## src/rtl/collision_map_writer_if.sv

```systemverilog
// Request/write-port bundle for collision_map_writer: rectangle job request in,
// collision-RAM write strobe and job status out.
interface collision_map_writer_if;
  logic        start;
  logic [9:0]  rect_left;
  logic [9:0]  rect_right;
  logic [9:0]  rect_top;
  logic [9:0]  rect_bottom;
  logic [2:0]  fill_value;
  logic        hold;
  logic        wr_en;
  logic [18:0] wr_addr;
  logic [2:0]  wr_data;
  logic        busy;
  logic        done;
  logic        err;

  modport master (
    output start, rect_left, rect_right, rect_top, rect_bottom, fill_value, hold,
    input  wr_en, wr_addr, wr_data, busy, done, err
  );

  modport slave (
    input  start, rect_left, rect_right, rect_top, rect_bottom, fill_value, hold,
    output wr_en, wr_addr, wr_data, busy, done, err
  );
endinterface

```

## src/rtl/collision_map_writer.sv

```systemverilog
// Fills an inclusive rectangle of the collision map with one code, row-major.
// Define BOUNDS_CLIP_EN to clip off-screen rectangles instead of rejecting them.
module collision_map_writer #(
  parameter int H_RES = 640,
  parameter int V_RES = 480
) (
  input  logic                   vga_clk,
  input  logic                   Reset,
  collision_map_writer_if.slave  bus
);

  localparam logic [1:0] IDLE   = 2'd0;
  localparam logic [1:0] CHECK  = 2'd1;
  localparam logic [1:0] FILL   = 2'd2;
  localparam logic [1:0] FINISH = 2'd3;

  localparam logic [10:0] H_LIM  = 11'(H_RES);
  localparam logic [10:0] V_LIM  = 11'(V_RES);
  localparam logic [18:0] H_STEP = 19'(H_RES);

  logic [1:0]  state_q, state_d;
  logic [9:0]  left_q, left_d, right_q, right_d;
  logic [9:0]  top_q, top_d, bottom_q, bottom_d;
  logic [2:0]  val_q, val_d;
  logic [9:0]  x_q, x_d, y_q, y_d;
  logic [18:0] row_q, row_d;
  logic        reject_q, reject_d;
  logic [18:0] last_addr_q, last_addr_d;
  logic [2:0]  last_data_q, last_data_d;

  logic [9:0]  right_eff, bottom_eff;
  logic        bad;
  logic [18:0] row_init;
  logic [18:0] cur_addr;
  logic        write_w;

  always_comb begin
`ifdef BOUNDS_CLIP_EN
    right_eff  = ({1'b0, right_q}  >= H_LIM) ? 10'(H_RES - 1) : right_q;
    bottom_eff = ({1'b0, bottom_q} >= V_LIM) ? 10'(V_RES - 1) : bottom_q;
    bad = ({1'b0, left_q} >= H_LIM) || ({1'b0, top_q} >= V_LIM) ||
          (left_q > right_eff) || (top_q > bottom_eff);
`else
    right_eff  = right_q;
    bottom_eff = bottom_q;
    bad = ({1'b0, right_q} >= H_LIM) || ({1'b0, bottom_q} >= V_LIM) ||
          (left_q > right_q) || (top_q > bottom_q);
`endif
    // Only multiply once per job; rejected rectangles never use the product.
    row_init = 19'(top_q) * 19'(H_RES);
    cur_addr = row_q + 19'(x_q);
    write_w  = (state_q == FILL) && !bus.hold;
  end

  always_comb begin
    state_d     = state_q;
    left_d      = left_q;
    right_d     = right_q;
    top_d       = top_q;
    bottom_d    = bottom_q;
    val_d       = val_q;
    x_d         = x_q;
    y_d         = y_q;
    row_d       = row_q;
    reject_d    = reject_q;
    last_addr_d = last_addr_q;
    last_data_d = last_data_q;
    case (state_q)
      IDLE: begin
        reject_d = 1'b0;
        if (bus.start) begin
          left_d   = bus.rect_left;
          right_d  = bus.rect_right;
          top_d    = bus.rect_top;
          bottom_d = bus.rect_bottom;
          val_d    = bus.fill_value;
          state_d  = CHECK;
        end
      end
      CHECK: begin
        right_d  = right_eff;
        bottom_d = bottom_eff;
        reject_d = bad;
        x_d      = left_q;
        y_d      = top_q;
        row_d    = row_init;
        state_d  = bad ? FINISH : FILL;
      end
      FILL: begin
        if (write_w) begin
          last_addr_d = cur_addr;
          last_data_d = val_q;
          if (x_q == right_q) begin
            if (y_q == bottom_q) begin
              state_d = FINISH;
            end else begin
              x_d   = left_q;
              y_d   = y_q + 10'd1;
              row_d = row_q + H_STEP;
            end
          end else begin
            x_d = x_q + 10'd1;
          end
        end
      end
      default: state_d = IDLE;
    endcase
  end

  always_ff @(posedge vga_clk) begin
    if (Reset) begin
      state_q     <= IDLE;
      left_q      <= '0;
      right_q     <= '0;
      top_q       <= '0;
      bottom_q    <= '0;
      val_q       <= '0;
      x_q         <= '0;
      y_q         <= '0;
      row_q       <= '0;
      reject_q    <= 1'b0;
      last_addr_q <= '0;
      last_data_q <= '0;
    end else begin
      state_q     <= state_d;
      left_q      <= left_d;
      right_q     <= right_d;
      top_q       <= top_d;
      bottom_q    <= bottom_d;
      val_q       <= val_d;
      x_q         <= x_d;
      y_q         <= y_d;
      row_q       <= row_d;
      reject_q    <= reject_d;
      last_addr_q <= last_addr_d;
      last_data_q <= last_data_d;
    end
  end

  // Write strobe is combinational so a hold stalls the very cycle it appears in.
  assign bus.wr_en   = write_w;
  assign bus.wr_addr = (state_q == FILL) ? cur_addr : last_addr_q;
  assign bus.wr_data = (state_q == FILL) ? val_q : last_data_q;
  assign bus.busy    = (state_q != IDLE);
  assign bus.done    = (state_q == FINISH);
  assign bus.err     = (state_q == FINISH) && reject_q;

endmodule

```

## src/flat_wrapper.sv

```systemverilog
// flat-port wrapper written by rule: the top's interface ports become plain ports
module collision_map_writer_flat 
#(
  parameter int H_RES = 640,
  parameter int V_RES = 480
)
  (vga_clk, Reset, bus_start, bus_rect_left, bus_rect_right, bus_rect_top, bus_rect_bottom, bus_fill_value, bus_hold, bus_wr_en, bus_wr_addr, bus_wr_data, bus_busy, bus_done, bus_err);
  collision_map_writer_if bus_i ();
  input  logic vga_clk;
  input  logic Reset;
  input wire logic [$bits(bus_i.start)-1:0] bus_start;
  input wire logic [$bits(bus_i.rect_left)-1:0] bus_rect_left;
  input wire logic [$bits(bus_i.rect_right)-1:0] bus_rect_right;
  input wire logic [$bits(bus_i.rect_top)-1:0] bus_rect_top;
  input wire logic [$bits(bus_i.rect_bottom)-1:0] bus_rect_bottom;
  input wire logic [$bits(bus_i.fill_value)-1:0] bus_fill_value;
  input wire logic [$bits(bus_i.hold)-1:0] bus_hold;
  output wire logic [$bits(bus_i.wr_en)-1:0] bus_wr_en;
  output wire logic [$bits(bus_i.wr_addr)-1:0] bus_wr_addr;
  output wire logic [$bits(bus_i.wr_data)-1:0] bus_wr_data;
  output wire logic [$bits(bus_i.busy)-1:0] bus_busy;
  output wire logic [$bits(bus_i.done)-1:0] bus_done;
  output wire logic [$bits(bus_i.err)-1:0] bus_err;
  assign bus_i.start = bus_start;
  assign bus_i.rect_left = bus_rect_left;
  assign bus_i.rect_right = bus_rect_right;
  assign bus_i.rect_top = bus_rect_top;
  assign bus_i.rect_bottom = bus_rect_bottom;
  assign bus_i.fill_value = bus_fill_value;
  assign bus_i.hold = bus_hold;
  assign bus_wr_en = bus_i.wr_en;
  assign bus_wr_addr = bus_i.wr_addr;
  assign bus_wr_data = bus_i.wr_data;
  assign bus_busy = bus_i.busy;
  assign bus_done = bus_i.done;
  assign bus_err = bus_i.err;
  collision_map_writer #(.H_RES(H_RES), .V_RES(V_RES)) u_core (.vga_clk(vga_clk), .Reset(Reset), .bus(bus_i));
endmodule
```

## config.mk

```make
export PLATFORM = ihp-sg13g2
export DESIGN_NAME = collision_map_writer_flat
export DESIGN_NICKNAME = d
export VERILOG_FILES = /design/src/rtl/collision_map_writer_if.sv /design/src/rtl/collision_map_writer.sv /design/src/flat_wrapper.sv
export SDC_FILE = /design/constraint.sdc
export NUM_CORES = 1
export LEC_CHECK = 0
export ABC_CLOCK_PERIOD_IN_PS = 4200
export BUFFER_PORTS_ARGS = -buffer_cell sg13g2_buf_1
export CAP_MARGIN = 10
export CORE_UTILIZATION = 36
export DETAILED_ROUTE_END_ITERATION = 6
export PLACE_DENSITY = 0.53
export SLEW_MARGIN = 5
export SYNTH_ARGS = -nofsm -noshare
export SYNTH_HDL_FRONTEND = slang
export SYNTH_SLANG_ARGS = --single-unit
export TNS_END_PERCENT = 100
```

## constraint.sdc

```tcl
create_clock -name vga_clk -period 4.2 [get_ports vga_clk]
set_input_delay 0.63 -clock vga_clk [delete_from_list [all_inputs] [get_ports vga_clk]]
set_output_delay 0.63 -clock vga_clk [all_outputs]
set_load 0.01 [all_outputs]
```

## After elaboration in Yosys (flattened, before gate mapping)

Index checks and enable logic that the tools add are counted.

- Bits in registers: 107
- Bits in latches: 0
- Memory bits (writable): 0
- Bits in read-only memories: 0
- Input bits: 47
- Output and inout bits: 26
- Memories kept: 0

- Add/sub/neg operators: 4
- $mul: 1
- Div/mod/pow operators: 0
- Magnitude comparators: 4
- Equal/unequal tests: 11
- Shift operators: 0
- Muxes and demuxes: 21
- Bitwise gates (word level): 0
- Reduce and logical (&&, ||, !) cells: 15

Operators by type and width:

| operator | count |
|---|---|
| 19-bit 2-to-1 mux | 4 |
| 10-bit 2-to-1 mux | 6 |
| 10-bit one-hot mux with 2 select lines | 2 |
| 19-bit one-hot mux with 2 select lines | 1 |
| 10-bit by 1-bit adder with 10-bit output (second input constant) | 2 |
| 10-bit equality test | 2 |
| 10-bit greater-than comparator | 2 |
| 19-bit by 10-bit adder with 19-bit output | 1 |
| 19-bit by 10-bit adder with 19-bit output (second input constant) | 1 |
| 10-bit by 3-bit multiplier with 12-bit output (second input constant) | 1 |
| 10-bit greater-or-equal comparator (second input constant) | 1 |
| 10-bit by 9-bit greater-or-equal comparator with 1-bit output (second input constant) | 1 |
| 2-bit inequality test (second input constant) | 5 |
| 2-bit 2-to-1 mux | 4 |
| 4-bit AND reduction | 2 |
| 2-bit one-hot mux with 3 select lines | 1 |
| 2-bit nonzero test | 3 |
| 2-bit equality test (second input constant) | 2 |
| 2-bit AND reduction | 2 |
| 1-bit logical OR | 3 |
| 3-bit 2-to-1 mux | 1 |
| 3-bit inequality test (second input constant) | 1 |
| 3-bit AND reduction | 1 |
| 2-bit by 1-bit equality test with 1-bit output (second input constant) | 1 |
| other kinds (5) | 6 |

## Longest topological paths before layout

Gate-level depths: netlist of run 1.

- Depth in word-level cells: 6
- Depth in mapped cells: 12
- Gate-level depth less buffers: 8

## Worst setup path before layout of run 1

Ideal clock, no wire load.

- Path kind: reg-to-output
- From: register u_core.row_q[7]
- To: output bus_wr_addr[18]
- Data arrival time: 1122 ps
- Data required time: 3570 ps
- Slack: 2448 ps
- Cell stages (with the launch flop): 10
- Path buffers: 1
- Cells stage by stage: dfrbpq_1 -> buf_4 -> a22oi_1 -> nor3_1 -> o21ai_1 -> nor3_2 -> nand2_1 -> nor2_1 -> xnor2_1 -> o21ai_1

- Longest elaborated chain between the ends: 2

RTL lines:

| what | line | source |
|---|---|---|
| start, declared | collision_map_writer.sv:26 | `logic [18:0] row_q, row_d;` |
| start signal, assigned | collision_map_writer.sv:133 | `row_q <= row_d;` |
| 19-bit by 10-bit adder with 19-bit output | collision_map_writer.sv:51 | `cur_addr = row_q + 19'(x_q);` |
| 19-bit 2-to-1 mux | collision_map_writer.sv:142 | `assign bus.wr_addr = (state_q == FILL) ? cur_addr : last_addr_q;` |
| end, declared | flat_wrapper.sv:19 | `output wire logic [$bits(bus_i.wr_addr)-1:0] bus_wr_addr;` |

No other way between the ends.

## Worst setup path after layout of run 1

- From: register u_core.x_q[7]
- To: output bus_wr_addr[18]

- Longest elaborated chain between the ends: 2

RTL lines:

| what | line | source |
|---|---|---|
| start, declared | collision_map_writer.sv:25 | `logic [9:0] x_q, x_d, y_q, y_d;` |
| start signal, assigned | collision_map_writer.sv:118 | `x_q <= '0;` |
| start signal, assigned | collision_map_writer.sv:131 | `x_q <= x_d;` |
| 19-bit by 10-bit adder with 19-bit output | collision_map_writer.sv:51 |  |
| 19-bit 2-to-1 mux | collision_map_writer.sv:142 |  |

No other way between the ends.

==> metrics.cfg, run 1 <==
[cts]
htree_levels = 4
post_cts.repair.setup_buffers = 0
cts_tree = built
clk_latency_ns = 0.32
cts_buffers = 17
clockBufferDepth = 2
clk_pin_slew_ns = 0.03
cts_resized = 0
clkSinkCount = 100
hold_buffers = 0
cts_root_buf = buf_8

[yosys]
syn_area_per_cell_um2 = 14.0
synth_most_common_cell = nand2_1
yosysWarnings = 1
synth_top_cells_by_count = nand2_1, a21oi_1, dfrbpq_1
yosysTopAreaCellShare_pct = 39.0
yosysSeqAreaShare_pct = 39.0
syn_inst = 896
netlist_area_mm2 = 0.0126
synth_area_leader_cell = dfrbpq_1
synth_seq_cells = 100
ys_types = 35
yosys-top-cells-area = dfrbpq_1, nand2_1, a21oi_1, o21ai_1, nor2_1
ys.flop_type = dfrbpq_1

[setup_path]
crit_start = u_core.x_q[7]
critPathKind = register to primary output
cp_max_fo = 7
worstPathRequired_ns = 3.57
start_kind = register
path_common_cell = o21ai_1
critPathMaxStageDelay_ns = 0.26
r2r_start = u_core.right_eff[7]
critical_path_arrival_ns = 1.68
crit_chain = a22oi_1, o21ai_1, o21ai_1, nor3_2, nand2_1, nor2_1, xnor2_1, o21ai_1, buf_1
crit_path_top_delay_cell = dfrbpq_1
end_kind = primary output

[final_layout]
layout.nets = 1108
area_delta_synth_final_pct = 11.5
final_cell_area_mm2 = 0.0140
num_antenna_cells = 0
n_fill_cell = 2263
drive_above_1_share_pct = 2.24

[die]
core_area_mm2 = 0.0345
die_h_um = 222
die_w_um = 222
dieArea_mm2 = 0.0492
io_pins = 73
nWellTaps = 0
initial_utilization_pct = 36.4
rows = 49

[placed_design]
placed_area_mm2 = 0.0132
gp_congestion = 0.499
place_ws_ns = 2.02
port_buffers = 72
dp_hpwl_um = 20100

[routing]
wl_metal4_um = 503
drt-total-wl_um = 25100
dr_wl_metal3_um = 12400
drt_iter0_drc = 247
wl_per_cell_um = 23.4
wl_metal2_um = 12100
drc = 0
post_drt_via_cell_ratio = 5.74
firstDrtPassIters = 4
postRouteAntennaNets = 0
num_vias = 6148

[timing]
drv_fanout = 1
finalSetupTns_ns = 0
rsz0062_at_grt = no
finalSetupViolCount = 0
fmax_mhz = 432
postLayoutSetupSlackWorst_ns = 1.89
tightestPinTransition_ns = 0.374
period_needed_ns = 2.31
hold_viol = 0
maxSlewHeadroom_pct = 85.1
fin_skew_ns = 0.0295
finalCritPeriodShare_pct = 55.1
drv_slew = 0

[power]
p_per_area_mw_per_mm2 = 192
leakagePower_nw = 1320
p_seq_share_pct = 52.9
combPwrFrac_pct = 14.3
vdd_ir_drop_max_mv = 2.14
p_switching_mw = 0.592
p_clk_share_pct = 32.8
swShare_pct = 22.0
internal_power_mw = 2.09

[run_status]
violations = max-fanout violations
outcome = complete, but fails checks

[global_route]
grt_pass1_wl_um = 39700
track_usage_pct = 6.96
overflow = 0
grt_max_degree = 17
grt_pass1_vias = 6374
antenna_found_initial = 0

[flow_run]
cap_violations = 0

[worst_hold_path]
min-delay-start = u_core.last_addr_q[0]
hold_class = register to register

## power by group through the flow
stage / sequential [mW] / clock, mW / combinational (mW)
floorplan: 1.40 / 0 / 0.351
global placement: 1.43 / 0 / 0.384
detailed placement: 1.43 / 0 / 0.384
CTS: 1.42 / 0.908 / 0.385
global route: 1.43 / 0.947 / 0.435
finish: 1.42 / 0.882 / 0.383
## layer usage
layer	part of all wire (%)	global-route usage (%)
Metal2	48	15.7
Metal3	50	12.4
Metal4	2.0	0
Metal5	0	0
## critical path, delay by kind of cell, from the launching register on
family	cells	cell delay, ns
compound gates	4	0.51
simple gates	3	0.38
buf+inv	1	0.12
xor+xnor	1	0.10
flops	1	0.26
## registers in the layout (all words and copies together), names as in the netlist
signal	count
u_core.last_data_q	3
u_core.right_eff	10
u_core.row_q	12
u_core.bottom_eff	10
u_core.x_q	10
u_core.state_q	2
u_core.left_q	10
u_core.val_q	3
u_core.reject_q	1
u_core.last_addr_q	19
u_core.top_q	10
u_core.y_q	10
## placed cells by master (no fill, tap or decap), types with 3 or more instances in the layout
master | netlist | routed
nor2b_1 | 18 | 18
nor3_2 | 3 | 3
nand4_1 | 6 | 6
or2_1 | 6 | 6
buf_16 | 1 | 16
dfrbpq_1 | 100 | 100
tiehi | 1 | 100
xor2_1 | 21 | 21
nand2b_1 | 18 | 18
o21ai_1 | 84 | 84
nor3_1 | 19 | 19
nor4_1 | 7 | 7
and2_1 | 17 | 17
or3_1 | 3 | 3
xnor2_1 | 31 | 31
nor2_1 | 65 | 65
nand3_1 | 19 | 19
nand2_1 | 162 | 162
buf_1 | 46 | 144
a21oi_1 | 103 | 103
a22oi_1 | 33 | 33
and3_1 | 8 | 8
a21o_1 | 13 | 13
a221oi_1 | 10 | 10
nand3b_1 | 4 | 4
inv_1 | 29 | 41
mux2_1 | 11 | 11
## worst paths after layout
check,to,slack (ns),cells after the start
setup / recovery,bus_wr_addr[18],1.89,9
hold / removal,u_core.last_addr_q[0],0.30,2
setup reg to reg,u_core.x_q[2],2.03,12
hold reg to reg,u_core.last_addr_q[0],0.30,2
## cell type report
cell class	instances	area, um^2	share of cell area (%)
Timing Repair Buffer	144	1050	7.47
Clock buffer	17	749	5.35
Inverter	29	158	1.13
Sequential cell	100	4900	35.0
Clock inverter	12	65.3	0.467
Multi-Input combinational cell	669	6350	45.4
Tie cell	100	726	5.19
## per-stage QoR
| stage | power (mW) | util [%] | hold WS (ns) | std cells |
|---|---|---|---|---|
| 6_report | 2.69 | 40.6 | 0.298 | 1071 |
| 5_1_grt | 2.81 | 40.6 | 0.312 | 1071 |
| 4_1_cts | 2.72 | 40.6 | 0.298 | 1071 |
| 3_3_place_gp | 1.82 | 38.2 | 0.291 | 1042 |
| 2_1_floorplan | 1.75 | - | 0.278 | 995 |
| 3_5_place_dp | 1.82 | 38.2 | 0.289 | 1042 |
## cells by family after synthesis
logic type,Yosys count,share of synthesized area [%]
AOI/OAI and AO/OA,243,18.8
xor gates and xnor gates,52,6.01
buffers and inverters,126,10.3
DFF,100,39.0
muxes,11,1.59
other,1,0.0578
and+or+nand+nor,363,24.2
No activity file was read; power rests on OpenSTA's default activity.
==> run 2, diff against run 1 <==
ABC_AREA = 1   (was unset)
ABC_CLOCK_PERIOD_IN_PS = 2000   (was 4200)
PLACE_DENSITY = 0.56   (was 0.53)
clock period = 2 ns   (was 4.2 ns; I/O delays follow)
==> metrics.cfg, run 2 <==
[run_status]
outcome = complete, but fails checks
violations = max-fanout violations

[global_route]
use_metal4_pct = 0.0494  ; +0.049 points
grtUsagemetal2_pct = 15.4  ; -0.29 points
grt_max_degree = 17  ; unchanged
grt_pass1_vias = 5922  ; -7.1%
track_usage_pct = 6.83  ; -0.13 points
overflow = 0  ; unchanged
grt_pass1_wl_um = 35700  ; -10%
antenna_found_initial = 0  ; unchanged
grt_use_metal3_pct = 12.2  ; -0.24 points
grt-busiest-layer = Metal2

[yosys]
synth_seq_cells = 100  ; unchanged
yosysTopAreaCellShare_pct = 43.6  ; +4.5 points
ys.flop_type = dfrbpq_1
yosysWarnings = 1  ; unchanged
yosysSeqAreaShare_pct = 43.6  ; +4.5 points
yosys-top-cells-area = dfrbpq_1, a21oi_1, o21ai_1, inv_1, nand2_1
syn_area_per_cell_um2 = 14.0  ; about the same
ys_types = 32  ; -8.6%
netlist_area_mm2 = 0.0112  ; -10%
synth_top_cells_by_count = a21oi_1, o21ai_1, inv_1
synth_area_leader_cell = dfrbpq_1
syn_inst = 802  ; -10%
synth_most_common_cell = a21oi_1

[setup_path]
start_kind = register
critPathMaxStageDelay_ns = 0.21  ; -0.05 ns
critPathKind = register to primary output
crit_family = simple AND/OR/NAND/NOR gates
crit_path_top_delay_cell = dfrbpq_2
crit_chain = nand2_2, a21oi_2, nand2_2, o21ai_1, nand2_2, nor2_2, inv_2, nor3_2, nand3_1, xnor2_1, a21oi_1, buf_2
critical_path_arrival_ns = 1.55  ; -0.13 ns
path_common_cell = nand2_2
end_kind = primary output
cp_max_fo = 5  ; -2
worstPathRequired_ns = 1.70  ; -1.87 ns
path_buf_inv = 2  ; +1

[timing]
hold_viol = 0  ; unchanged
fmax_mhz = 541
finalCritPeriodShare_pct = 92.4
maxSlewHeadroom_pct = 88.8  ; +3.7 points
postLayoutSetupSlackWorst_ns = 0.152  ; -1.73 ns
period_needed_ns = 1.85
fin_skew_ns = 0.00453  ; -0.0250 ns
finalSetupViolCount = 0  ; unchanged
rsz0062_at_grt = yes
drv_slew = 0  ; unchanged
tightestPinTransition_ns = 0.281  ; -0.0927 ns
whs_ns = 0.200  ; -0.0980 ns
drv_fanout = 1  ; unchanged

[cts]
cts_tree = built
clkSinkCount = 100  ; unchanged
clk_latency_ns = 0.30  ; -0.02 ns
cts_buffers = 17  ; unchanged
htree_levels = 4  ; unchanged
clockBufferDepth = 2  ; unchanged
cts_root_buf = buf_8
clk_pin_slew_ns = 0.03  ; about the same

[power]
p_seq_share_pct = 48.2  ; -4.7 points
swShare_pct = 30.2  ; +8.2 points
leakagePower_nw = 1120  ; -15%
combPwrFrac_pct = 28.6  ; +14 points
internal_power_mw = 5.56  ; +170%
p_per_area_mw_per_mm2 = 601  ; +210%
p_clk_share_pct = 23.2  ; -9.6 points
vdd_ir_drop_max_mv = 17.2  ; +700%
power_mw = 7.97  ; +200%
p_switching_mw = 2.41  ; +310%

[placed_design]
port_buffers = 72  ; unchanged
gp_congestion = 0.498  ; -0.22%
dp_hpwl_um = 18100  ; -10%
place_ws_ns = 0.252  ; -1.77 ns

[routing]
num_vias = 5548  ; -9.8%
dr_wl_metal3_um = 10800  ; -13%
wl_metal2_um = 11200  ; -7.6%
drc = 0  ; unchanged
firstDrtPassIters = 4  ; unchanged
drt_iter0_drc = 231  ; -6.5%
wl_per_cell_um = 21.8  ; -7.0%
post_drt_via_cell_ratio = 5.40  ; -5.9%
wl_metal4_um = 342  ; -32%
drt-total-wl_um = 22300  ; -11%
postRouteAntennaNets = 0  ; unchanged

[final_layout]
layout.nets = 1064  ; -4.0%
largest_reg_flops = 19  ; unchanged
drive_above_1_share_pct = 7.11  ; +4.9 points
top_regs = u_core.last_addr_q: 19 flops, u_core.row_q: 12 flops
area_delta_synth_final_pct = 18.0
n_fill_cell = 1991  ; -12%
mostFrequentLayoutCell = buf_1
final_util_pct = 43.3  ; +2.7 points
final_cell_mix = buf_1, a21oi_1, o21ai_1, inv_1, tiehi
num_antenna_cells = 0  ; unchanged
regMostFlops = u_core.last_addr_q

[die]
core_area_mm2 = 0.0306  ; -11%
io_pins = 73  ; unchanged
nWellTaps = 0  ; unchanged
die_w_um = 212  ; -4.5%
initial_utilization_pct = 36.7  ; +0.33 points
dieArea_mm2 = 0.0448  ; -8.8%
die_h_um = 212  ; -4.5%
rows = 46  ; -6.1%

[flow_run]
cap_violations = 0  ; unchanged

[worst_hold_path]
hold_class = primary input to register

[run 2: cell count changes after synthesis, sizes merged, moves of 7 or more]
cell / delta
mux2: -11
and3: -8
nor4: -7
and2: -12
buf: -44
xor2: -7
nor2b: -14
a22oi: -7
o21ai: +39
a21o: -11
a21oi: +33
nor3: -15
nand2: -76
inv: +79
[run 2: repair_timing]
| action | in CTS | in global routing |
|---|---|---|
| endpoints found under the hold margin | 0 | 0 |
| hold buffers | 0 | 0 |
| resized for setup | 4 | 9 |
| pin swaps | 5 | 7 |
| setup buffers | 4 | 8 |
| setup endpoints to repair | 1 | 18 |
[run 2: routing by layer]
metal	vias to the layer above	part of all wire, %
Metal1	3097	-
Metal2	2394	50
Metal3	55	48
Metal4	2	1.5
Metal5	-	0.013
[run 2: cells by family after synthesis]
| group | share of synthesized area [%] |
|---|---|
| DFF | 43.6 |
| AOI/OAI and AO/OA | 25.0 |
| and+or+nand+nor | 15.3 |
| other | 0.0646 |
| buffers and inverters | 11.0 |
| xor gates and xnor gates | 5.04 |
[run 2: final timing paths]
| kind | from | end | slack, ns | cells after the start |
|---|---|---|---|---|
| hold / removal | bus_rect_bottom[6] | u_core.bottom_eff[6] | 0.20 | 3 |
| setup / recovery | u_core.row_q[8] | bus_wr_addr[17] | 0.15 | 12 |
| setup reg to reg | u_core.x_q[7] | u_core.x_q[3] | 0.25 | 14 |
| hold reg to reg | u_core.last_data_q[2] | u_core.last_data_q[2] | 0.29 | 2 |
[run 2: power by group through the flow]
stage | Combinational [mW] | Sequential (mW) | Clock [mW]
final | 2.28 | 3.84 | 1.85
after floorplan | 1.85 | 3.72 | 0
after global placement | 2.24 | 3.86 | 0
after CTS | 2.26 | 3.85 | 1.89
after detailed placement | 2.25 | 3.87 | 0
after global routing | 2.61 | 3.90 | 1.97
[run 2: area by class of cell]
class | count | area (um^2) | share of cell area [%]
Clock buffer | 17 | 749 | 5.65
Clock inverter | 12 | 65.3 | 0.492
Inverter | 108 | 602 | 4.54
Multi-Input combinational cell | 541 | 5110 | 38.5
Sequential cell | 100 | 4910 | 37.0
Tie cell | 100 | 726 | 5.47
Timing Repair Buffer | 149 | 1110 | 8.36
[run 2: worst reg2reg max path: stages, from the launching register on]
cell and delay [ns]:
dfrbpq_2 0.19, buf_1 0.13, inv_1 0.07, a22oi_1 0.08, nand4_1 0.11, or3_1 0.18
and2_1 0.12, inv_1 0.09, nand2b_1 0.07, nand2_1 0.10, inv_1 0.09, buf_1 0.16
buf_1 0.13, o21ai_1 0.09, a21oi_1 0.05
[run 2: stage by stage]
step           instances  TNS, ns  area, um^2
6_report            1027        0       13300
5_1_grt             1027  -0.0214       13300
4_1_cts             1019        0       13200
3_5_place_dp         986        0       12300
3_3_place_gp         986        0       12300
2_1_floorplan        901        0       12000
==> run 3, diff against run 2 <==
PLACE_DENSITY = unset   (was 0.56)
PLACE_DENSITY_LB_ADDON = 0.3   (was unset)
TNS_END_PERCENT = 1   (was 100)
==> metrics.cfg, run 3 (same netlist as run 2, synthesis figures left out) <==
[run_status]
outcome = complete, but fails checks
violations = max-fanout violations

[timing]
rsz0062_at_grt = yes
tightestPinTransition_ns = 0.206  ; -0.0750 ns
finalCritPeriodShare_pct = 95.1  ; +2.7 points
maxSlewHeadroom_pct = 91.8  ; +3.0 points
fmax_mhz = 526  ; -2.9%
drv_slew = 0  ; unchanged
drv_fanout = 1  ; unchanged
fin_skew_ns = 0.0209  ; +0.0163 ns
hold_viol = 0  ; unchanged
whs_ns = 0.190  ; -0.0107 ns
period_needed_ns = 1.90  ; +0.0544 ns
finalSetupViolCount = 0  ; unchanged
finalSetupTns_ns = 0  ; unchanged

[routing]
num_vias = 5571  ; +0.41%
drt_iter0_drc = 233  ; +0.87%
firstDrtPassIters = 4  ; unchanged
postRouteAntennaNets = 0  ; unchanged
drt-total-wl_um = 22000  ; -1.7%
drc = 0  ; unchanged
post_drt_via_cell_ratio = 5.44  ; +0.71%
wl_per_cell_um = 21.4  ; -1.4%

[die]
nWellTaps = 0  ; unchanged
die_h_um = 212  ; unchanged
initial_utilization_pct = 36.7  ; unchanged
rows = 46  ; unchanged
dieArea_mm2 = 0.0448  ; unchanged
io_pins = 73  ; unchanged
core_area_mm2 = 0.0306  ; unchanged
die_w_um = 212  ; unchanged

[placed_design]
dp.cells = 985  ; -0.10%
dp_hpwl_um = 18000  ; about the same
gp_congestion = 0.508  ; +2.0%
port_buffers = 72  ; unchanged
placed_area_mm2 = 0.0123  ; about the same

[cts]
htree_levels = 4  ; unchanged
clk_pin_slew_ns = 0.03  ; about the same
cts_tree = built
clkSinkCount = 100  ; unchanged
cts_buffers = 17  ; unchanged
cts_root_buf = buf_8
clk_latency_ns = 0.31  ; about the same
clockBufferDepth = 2  ; unchanged

[global_route]
grt_pass1_vias = 5752  ; -2.9%
antenna_found_initial = 0  ; unchanged
grt_max_degree = 17  ; unchanged
track_usage_pct = 6.66  ; -0.16 points
grt_pass1_wl_um = 35000  ; -2.1%
overflow = 0  ; unchanged

[final_layout]
layout.nets = 1061  ; -0.28%
num_antenna_cells = 0  ; unchanged
final_cell_area_mm2 = 0.0132  ; -0.18%
final_cells = 1024  ; -0.29%
mostFrequentLayoutCell = a21oi_1
area_delta_synth_final_pct = 17.8
final_cell_mix = a21oi_1, buf_1, o21ai_1, inv_1, tiehi
regMostFlops = u_core.last_addr_q
top_regs = u_core.last_addr_q: 19 flops, u_core.row_q: 12 flops
n_fill_cell = 1998  ; +0.35%
drive_above_1_share_pct = 7.13  ; +0.021 points
largest_reg_flops = 19  ; unchanged

[setup_path]
start_kind = register
critical_path_arrival_ns = 1.60  ; +0.05 ns
cp_max_fo = 4  ; -1
worstPathRequired_ns = 1.70  ; about the same
end_kind = primary output
critPathKind = register to primary output

[worst_hold_path]
hold_class = primary input to register

[power]
leakagePower_nw = 1120  ; about the same
vdd_ir_drop_max_mv = 14.2  ; -17%
p_per_area_mw_per_mm2 = 599  ; -0.30%
power_mw = 7.93  ; -0.48%

[flow_run]
cap_violations = 0  ; unchanged

==> run 3: changes by cell type in the layout (fill, tap and decap cells not counted) <==
| cell | previous run | this run |
|---|---|---|
| buf_1 | 137 | 133 |
| nor2_1 | 54 | 55 |
| nor2_2 | 9 | 8 |
| buf_2 | 11 | 12 |
==> run 3: path summary, 6_finish.rpt <==
check / startpoint / endpoint / slack, ns / depth (start not counted)
hold / removal: bus_rect_bottom[7] / u_core.bottom_eff[7] / 0.19 / 3
setup / recovery: u_core.x_q[7] / bus_wr_addr[17] / 0.1 / 12
hold reg to reg: u_core.last_addr_q[6] / u_core.last_addr_q[6] / 0.29 / 2
setup reg to reg: u_core.x_q[1] / u_core.x_q[5] / 0.27 / 13
==> run 3: power by group <==
part           switching (mW)  internal, mW  total, mW
clock network           0.610          1.22       1.83
registers               0.367          3.48       3.85
logic                    1.41         0.850       2.26
==> run 3: what timing repair did <==
| action | CTS | global route |
|---|---|---|
| pin swaps | 2 | 8 |
| hold buffers | 0 | 0 |
| gates resized for setup | 2 | 12 |
| setup endpoints to repair | 1 | 10 |
| setup buffers | 2 | 8 |
==> run 3: worst max-delay path: stages (launching register included) <==
cell,delay (ns)
dfrbpq_2,0.20
nand2_2,0.07
a21oi_2,0.08
nand2_2,0.05
o21ai_1,0.09
nand2_2,0.10
nor2_2,0.08
inv_2,0.05
nor3_2,0.12
nand3_1,0.14
xnor2_1,0.14
a21oi_1,0.08
buf_2,0.09
==> run 3: metrics by stage <==
stage	utilization (%)	worst slack [ns]
after floorplan	-	0.487
after global placement	40.3	0.307
after detailed placement	40.3	0.280
after CTS	43.0	0.00498
after global routing	43.2	-0.0802
final	43.2	0.0975
==> run 3: cell type report <==
| cell class | instances | area, um^2 | area share (%) |
|---|---|---|---|
| repair buffers | 146 | 1090 | 8.22 |
| clock buffers | 17 | 749 | 5.66 |
| flip-flops and latches | 100 | 4910 | 37.1 |
| clock inverters | 12 | 65.3 | 0.493 |
| tie cells | 100 | 726 | 5.48 |
| multi-input cells | 541 | 5110 | 38.5 |
| inverters | 108 | 602 | 4.55 |
==> run 3: layer usage <==
metal,wire (um),global-route usage (%)
Metal5,0,0
Metal3,10600,11.6
Metal4,453,0.0395
Metal2,10900,15.4
